==> config.mk <==
export PLATFORM = asap7
export DESIGN_NAME = wb_dmi_bridge
export DESIGN_NICKNAME = d
export VERILOG_FILES = /design/src/rtl/wb_dmi_bridge.sv
export SDC_FILE = /design/constraint.sdc
export NUM_CORES = 1
export LEC_CHECK = 0
export ABC_CLOCK_PERIOD_IN_PS = 180
export BUFFER_PORTS_ARGS = -buffer_cell BUFx2_ASAP7_75t_R
export CAP_MARGIN = 20
export CORE_AREA = 1 1 18.3 18.5
export CORNER = BC
export DETAILED_ROUTE_END_ITERATION = 10
export DIE_AREA = 0 0 19.3 19.5
export GPL_TIMING_DRIVEN = 0
export SKIP_LAST_GASP = 1
export SYNTH_ARGS = -nofsm -noshare
export SYNTH_HDL_FRONTEND = slang
export SYNTH_SLANG_ARGS = --single-unit
==> constraint.sdc <==
# times in ps, capacitances in fF
create_clock -name clk -period 180 [get_ports clk]
set_clock_uncertainty 15 [all_clocks]
set_input_delay 36 -clock clk [delete_from_list [all_inputs] [get_ports clk]]
set_output_delay 36 -clock clk [all_outputs]
set_load 0.5 [all_outputs]
==> src/rtl/wb_dmi_bridge.sv <==
// Wishbone-slave register bridge driving the debug module's DMI request/response port.
// Ports:
//   clk, rst_n                       clock, asynchronous active-low reset
//   wbs_cyc/stb/we/adr/dat_i/sel     Wishbone pipelined slave inputs (sel ignored)
//   wbs_dat_o, wbs_ack               registered read data / acknowledge
//   wbs_stall, wbs_err               tied low
//   dmi_rst_n                        debug-module reset pulse, active low
//   dmi_req_valid/ready, dmi_req_*   DMI request channel {addr, op, data}
//   dmi_resp_valid/ready, dmi_resp_* DMI response channel {data, resp}
module wb_dmi_bridge #(
    parameter int unsigned BusWidth = 32,
    parameter int unsigned DmiAbits = 7
) (
    input  logic                  clk,
    input  logic                  rst_n,
    input  logic                  wbs_cyc,
    input  logic                  wbs_stb,
    input  logic                  wbs_we,
    input  logic [BusWidth-1:0]   wbs_adr,
    input  logic [BusWidth-1:0]   wbs_dat_i,
    input  logic [BusWidth/8-1:0] wbs_sel,
    output logic [BusWidth-1:0]   wbs_dat_o,
    output logic                  wbs_ack,
    output logic                  wbs_stall,
    output logic                  wbs_err,
    output logic                  dmi_rst_n,
    output logic                  dmi_req_valid,
    input  logic                  dmi_req_ready,
    output logic [DmiAbits-1:0]   dmi_req_addr,
    output logic [1:0]            dmi_req_op,
    output logic [31:0]           dmi_req_data,
    input  logic                  dmi_resp_valid,
    output logic                  dmi_resp_ready,
    input  logic [31:0]           dmi_resp_data,
    input  logic [1:0]            dmi_resp_resp
);

    localparam logic [1:0] RegData   = 2'd0;
    localparam logic [1:0] RegAddr   = 2'd1;
    localparam logic [1:0] RegCmd    = 2'd2;
    localparam logic [1:0] RegStatus = 2'd3;
    localparam logic [1:0] OpRead    = 2'd1;
    localparam logic [1:0] OpWrite   = 2'd2;

    typedef enum logic [1:0] {IDLE, REQ, RESP} state_e;

    state_e                state_q, state_d;
    logic [31:0]           wdata_q, rdata_q;
    logic [DmiAbits-1:0]   addr_q;
    logic                  err_q, drop_q;
    logic [1:0]            last_resp_q;
    logic [1:0]            rst_cnt_q;

    logic                  wb_req_c, wb_wr_c, start_c, rst_cmd_c, status_wr_c, pulse_active_c;
    logic [1:0]            reg_sel_c;
    logic                  load_req, capture, drop_set;
    logic [31:0]           rd_mux_c;
    logic                  unused_bits;

    assign wbs_stall   = 1'b0;
    assign wbs_err     = 1'b0;
    assign unused_bits = ^{wbs_adr[BusWidth-1:4], wbs_adr[1:0], wbs_sel};

    // Bus decode
    assign wb_req_c       = wbs_cyc & wbs_stb;
    assign wb_wr_c        = wb_req_c & wbs_we;
    assign reg_sel_c      = wbs_adr[3:2];
    assign start_c        = wb_wr_c && (reg_sel_c == RegCmd) && (wbs_dat_i[0] || wbs_dat_i[1]);
    assign rst_cmd_c      = wb_wr_c && (reg_sel_c == RegCmd) && wbs_dat_i[2];
    assign status_wr_c    = wb_wr_c && (reg_sel_c == RegStatus);
    assign pulse_active_c = (rst_cnt_q != 2'd0);

    // Read mux, sampled on the strobe cycle
    always_comb begin
        rd_mux_c = 32'd0;
        case (reg_sel_c)
            RegData:   rd_mux_c = rdata_q;
            RegAddr:   rd_mux_c = 32'(addr_q);
            RegStatus: rd_mux_c = {26'd0, last_resp_q, 1'b0, drop_q, err_q, state_q != IDLE};
            default:   rd_mux_c = 32'd0;
        endcase
    end

    // Next-state logic; a DMI reset command or an active pulse abandons any transaction
    always_comb begin
        state_d  = state_q;
        load_req = 1'b0;
        capture  = 1'b0;
        drop_set = 1'b0;
        if (rst_cmd_c || pulse_active_c) begin
            state_d = IDLE;
        end else begin
            case (state_q)
                IDLE: begin
                    if (start_c) begin
                        state_d  = REQ;
                        load_req = 1'b1;
                    end
                end
                REQ: begin
                    drop_set = start_c;
                    if (dmi_req_ready) state_d = RESP;
                end
                RESP: begin
                    drop_set = start_c;
                    if (dmi_resp_valid) begin
                        capture = 1'b1;
                        state_d = IDLE;
                    end
                end
                default: state_d = IDLE;
            endcase
        end
    end

    // State register
    always_ff @(posedge clk or negedge rst_n) begin
        if (!rst_n) state_q <= IDLE;
        else        state_q <= state_d;
    end

    // Registers, outputs and handshake flags
    always_ff @(posedge clk or negedge rst_n) begin
        if (!rst_n) begin
            wbs_ack        <= 1'b0;
            wbs_dat_o      <= '0;
            dmi_req_valid  <= 1'b0;
            dmi_resp_ready <= 1'b0;
            dmi_req_addr   <= '0;
            dmi_req_op     <= '0;
            dmi_req_data   <= '0;
            dmi_rst_n      <= 1'b1;
            rst_cnt_q      <= 2'd0;
            wdata_q        <= '0;
            rdata_q        <= '0;
            addr_q         <= '0;
            err_q          <= 1'b0;
            drop_q         <= 1'b0;
            last_resp_q    <= 2'd0;
        end else begin
            wbs_ack        <= wb_req_c;
            if (wb_req_c) wbs_dat_o <= BusWidth'(rd_mux_c);
            dmi_req_valid  <= (state_d == REQ);
            dmi_resp_ready <= (state_d == RESP);

            if (load_req) begin
                dmi_req_op   <= wbs_dat_i[0] ? OpRead : OpWrite;
                dmi_req_addr <= addr_q;
                dmi_req_data <= wdata_q;
            end

            if (wb_wr_c && reg_sel_c == RegData) wdata_q <= 32'(wbs_dat_i);
            if (wb_wr_c && reg_sel_c == RegAddr) addr_q  <= wbs_dat_i[DmiAbits-1:0];

            // Sticky flags: set has priority over a same-cycle W1C
            err_q  <= (err_q  & ~(status_wr_c & wbs_dat_i[1])) | (capture && dmi_resp_resp != 2'd0);
            drop_q <= (drop_q & ~(status_wr_c & wbs_dat_i[2])) | drop_set;

            if (capture) begin
                rdata_q     <= dmi_resp_data;
                last_resp_q <= dmi_resp_resp;
            end

            // Two-cycle low pulse starting the cycle after the command write
            if (rst_cmd_c)           rst_cnt_q <= 2'd2;
            else if (pulse_active_c) rst_cnt_q <= rst_cnt_q - 2'd1;
            dmi_rst_n <= !(rst_cmd_c || rst_cnt_q == 2'd2);
        end
    end

endmodule

# ---- Yosys cells after proc, flatten, opt, wreduce, memory -nomap -nowiden
# Cells that the tools add are included.
dict set report classes {
  n_addsub 1
  eq_ne 8
  n_mux 17
  n_bitwise 10
  reduce_logical 18
}
# operator count
set ops {}
lappend ops {{$pmux 32 s3} 1}
lappend ops {{$mux 2} 7}
lappend ops {{$eq 2x2->1 const B} 5}
lappend ops {{$mux 1} 8}
lappend ops {{$reduce_bool 2->1} 4}
lappend ops {{$logic_and 1x1->1} 7}
lappend ops {{$and 1x1->1} 6}
lappend ops {{$eq 2x1->1 const B} 3}
lappend ops {{$pmux 2 s3} 1}
lappend ops {{$logic_not 2->1} 2}
lappend ops {{$logic_or 1x1->1} 3}
lappend ops {{$not 1->1} 2}
lappend ops {{$or 1x1->1} 2}
lappend ops {{$reduce_or 2->1} 1}
lappend ops {{$sub 2x1->2 const B} 1}
lappend ops {{$logic_not 1->1} 1}
dict set report totals {
  reg_bits 156
  inputBits 109
  out_inout_bits 79
  wordCells 70
}

# ---- Logic depth before layout (Yosys ltp)
dict set report depth {
  ltp_word 8
  depth_mapped 7
  mapped_depth_nobuf 4
}

# ---- Least setup slack after synthesis
# Ideal clock, no wire load.
dict set report synth_timing {
  kind {reg2reg}
  startpoint {reg rst_cnt_q[1]}
  endpoint {reg dmi_req_addr[0]}
  setup_time_ps 15.2
  arrival_ps 161.3
  required_ps 149.8
  setup_slack_ps -11.5
  path_stages_with_launch 6
  n_path_buf 1
  period_less_slack_ps 191.5
  cell_sequence {DFFASRHQNx1 > OA211x2 > NAND2x2 > NOR2x2 > BUFx2 > AOI21x1}
}
dict set report synth_via {
  elab_chain_cells 3
}
# element line_no
set synth_lines {}
lappend synth_lines {{from (decl)} 52} ;# logic [1:0] rst_cnt_q;
lappend synth_lines {{from (signal assigned)} 166} ;# else if (pulse_active_c) rst_cnt_q <= rst_cnt_q - 2'd1;
lappend synth_lines {{$reduce_bool 2->1} 71} ;# assign pulse_active_c = (rst_cnt_q != 2'd0);
lappend synth_lines {{$logic_or 1x1->1} 90} ;# if (rst_cmd_c || pulse_active_c) begin
lappend synth_lines {{$mux 1} 90}
lappend synth_lines {{to (signal assigned)} 148} ;# dmi_req_addr <= addr_q;
lappend synth_lines {{to (decl)} 29} ;# output logic [DmiAbits-1:0] dmi_req_addr,
# Every way passes these cells.
# A chain may end at the register's enable or synchronous reset.

==> impl_metrics.ini <==
[cells_and_area]
post_route_cells_drive_above_1_share = 0.506
most_common_cell_after_layout_fill_and_taps_aside = BUFx2_ASAP7_75t_R
instances_no_fill = 1372
footprint_of_the_multi_input_gates_sq_um = 33.3
sequential_cell_area_sq_um = 58.4
most_frequent_cells_in_the_layout = BUFx2_ASAP7_75t_R, DFFASRHQNx1_ASAP7_75t_R, TIEHIx1_ASAP7_75t_R
nets = 1340
layout-area-overhead-vs-synth_pct = 55.0
layout.filler_cells = 1568
num_antenna_cells = 0
post-route-util = 0.520

[floorplan]
die_width_microns = 19.3
floorplan.initialDensity = 0.336
fp.coreArea_sq_um = 298
die_height_microns = 19.5
row_count = 64
die_area_sq_um = 376
io-pin-count = 188

[synth]
syn_inst = 603
yosys_warnings = 1
cell_area_synth_sq_um = 99.9
synth.avg_cell_area_sq_um = 0.166
synth.largest_area_cell = DFFASRHQNx1_ASAP7_75t_R
synth_seq_area_share = 0.584
yosys.area.top_type_share = 0.584
yosys_register_bits = 154
synth_top_cells_by_area = DFFASRHQNx1_ASAP7_75t_R, AOI21x1_ASAP7_75t_R, OA21x2_ASAP7_75t_R
synthDistinctLibCells = 32

[timing]
final_hold_viol_count = 0
post_route_minimum_period_ps = 206
fmaxAchievable_ghz = 4.85
relative_slew_slack = 0.665
rsz0062_at_grt = true
tightestPinTransition_ps = 107
finalCritPeriodShare = 1.14
setup_tns_ps = -1184
finalWorstSetupSlack_ps = -26.0
setup_viol = 93
finalMaxSlewViolations = 0

[route]
post-route-drc-count = 0
wl_per_cell_microns = 1.83
routedLengthm2_microns = 959
vias_per_cell = 5.91
routed-wl-m3_microns = 1240
number_of_drc_violations_after_detailed_routing_iteration_0 = 178
drt-total-wl_microns = 2520
dr.pass1.iters = 4
drt.antenna.violating_nets = 0
via_count = 8112
wl_m4_microns = 208

[grt]
grt_overflow = 0
first_pass_grt_wire_length_microns = 3880
globalRouteTotalUtil = 0.0821
grt_max_degree = 56
grt_pass1_vias = 7895

[place]
placed_cells = 1039
buffer_ports.inserted = 151
place_congestion = 0.545
place_hpwl_microns = 1630
pre_cts_slack_ps = -27.6

[outcome]
failed_checks = negative setup slack
run_status = finished with violations

[critical_path]
criticalPathCategory = flop to flop
timing.critical_path.to_type = flop
setup.reg_to_reg.worst_slack_ps = -26
worstPathRequired_ps = 212
cp.arrival_ps = 238
timing.critical_path.fanout_max = 7
cp-start-kind = flop

[power_and_ir_drop]
static-leakage-power_uw = 0.0862
worst_ir_drop_vdd_uv = 7060
pwr_density_cell_nw_per_um2 = 27000

[clock_tree]
cts_made_buffers = 17
clock_path_buffers = 2
cts.htree.levels = 4
clock_slew_at_the_register_clock_pins_of_the_worst_setup_and_hold_paths_ps = 15
cts_tree = built
cts-root-buf = BUFx4_ASAP7_75t_R
cts_sinks = 154
insertion_delay_to_the_later_sink_of_the_worst_skew_pair_ps = 63

[flow_run]
timing.max_cap.violations = 0

[hold_path]
min_path_type = input pin to flop
## routing by layer
metal  global-route usage  share of wire  vias up
M7                      0              0        -
M4                 0.0240          0.083      108
M1                      -              -     3085
M2                  0.182           0.38     4525
M3                  0.168           0.49      394
M5                 0.0277          0.044        0
M6                      0              0        0
## Yosys cell counts
cell / instances
AND3x1_ASAP7_75t_R: 8
NAND2x2_ASAP7_75t_R: 2
OA211x2_ASAP7_75t_R: 2
INVx2_ASAP7_75t_R: 3
NOR2x1_ASAP7_75t_R: 37
NAND2x1_ASAP7_75t_R: 8
BUFx3_ASAP7_75t_R: 8
AOI21x1_ASAP7_75t_R: 73
BUFx2_ASAP7_75t_R: 22
TIELOx1_ASAP7_75t_R: 1
XNOR2x2_ASAP7_75t_R: 1
AO21x1_ASAP7_75t_R: 50
AO21x2_ASAP7_75t_R: 30
OR5x1_ASAP7_75t_R: 2
AND5x2_ASAP7_75t_R: 1
BUFx6f_ASAP7_75t_R: 5
INVx1_ASAP7_75t_R: 90
OAI21x1_ASAP7_75t_R: 1
OA21x2_ASAP7_75t_R: 51
OR4x2_ASAP7_75t_R: 1
AND2x4_ASAP7_75t_R: 1
TIEHIx1_ASAP7_75t_R: 1
AND2x2_ASAP7_75t_R: 7
OR3x1_ASAP7_75t_R: 4
OR2x2_ASAP7_75t_R: 1
BUFx12f_ASAP7_75t_R: 3
BUFx4f_ASAP7_75t_R: 3
OAI22x1_ASAP7_75t_R: 27
AO221x1_ASAP7_75t_R: 4
DFFASRHQNx1_ASAP7_75t_R: 154
NOR2x2_ASAP7_75t_R: 1
OR4x1_ASAP7_75t_R: 1
## worst paths after layout
path | startpoint | to | cells after the start
worst max-delay path | dmi_resp_ready | dmi_req_data[22] | 7
worst min register to register | rdata_q[19] | wbs_dat_o[19] | 1
worst max register to register | dmi_resp_ready | dmi_req_data[22] | 7
worst min-delay path | wbs_adr[3] | wbs_dat_o[6] | 5
min in group asynchronous | rst_n | dmi_req_data[24] | 6
max in group asynchronous | rst_n | rdata_q[10] | 7
## cell type report
class                      count  area share
inverter                      93      0.0266
buffer                        38      0.0309
multi-input combinational    314       0.215
tap                          128      0.0241
timing repair buffer         457       0.246
tie                          156      0.0441
clock inverter                10     0.00885
sequential                   154       0.377
clock buffer                  22      0.0272
## report_power, final
| part | switching, uW | total, uW | internal, uW |
|---|---|---|---|
| clock network | 552 | 1240 | 689 |
| registers | 229 | 1760 | 1530 |
| logic | 430 | 1170 | 744 |
## flip-flops by register name (all words and copies together), names as in the netlist
name            cells
addr_q              7
dmi_req_op          2
drop_q              1
state_q             1
wdata_q            32
last_resp_q         2
dmi_req_addr        7
err_q               1
wbs_dat_o          32
dmi_req_data       32
dmi_resp_ready      1
rst_cnt_q           2
dmi_rst_n           1
rdata_q            32
wbs_ack             1
## critical path, stage by stage, from the launching register on
cell and delay (ps):
DFFASRHQNx1_ASAP7_75t_R 43, BUFx3_ASAP7_75t_R 16, NAND2x1_ASAP7_75t_R 9, OR4x2_ASAP7_75t_R 45, BUFx6f_ASAP7_75t_R 20, BUFx6f_ASAP7_75t_R 13
OA21x2_ASAP7_75t_R 18, AOI21x1_ASAP7_75t_R 9
## logic make-up after synthesis
kind of cell | Yosys count | synth area share
other | 2 | 0.000875
flip-flops | 154 | 0.584
buffers and inverters | 134 | 0.0829
AND/OR/NAND/NOR | 74 | 0.0702
XOR/XNOR | 1 | 0.00160
AO/OA/AOI/OAI | 238 | 0.260
## timing repair
item | in CTS | in global routing
pin swaps | 4 | 3
endpoints found under the setup margin | 149 | 155
resized for setup | 96 | 38
setup buffers | 55 | 19
hold endpoints to repair | 156 | 0
hold buffers | 218 | 0
cloned | 8 | 4
## per-stage QoR
step | power, uW | instance area (sq um) | hold WS (ps)
floorplan | 2380 | 107 | -4.79
global placement | 2640 | 122 | 23.8
detailed placement | 2650 | 123 | 23.8
CTS | 4160 | 152 | 0.370
global route | 4300 | 155 | 0.680
finish | 4170 | 155 | 2.28
(Power assumes the default switching activity.)
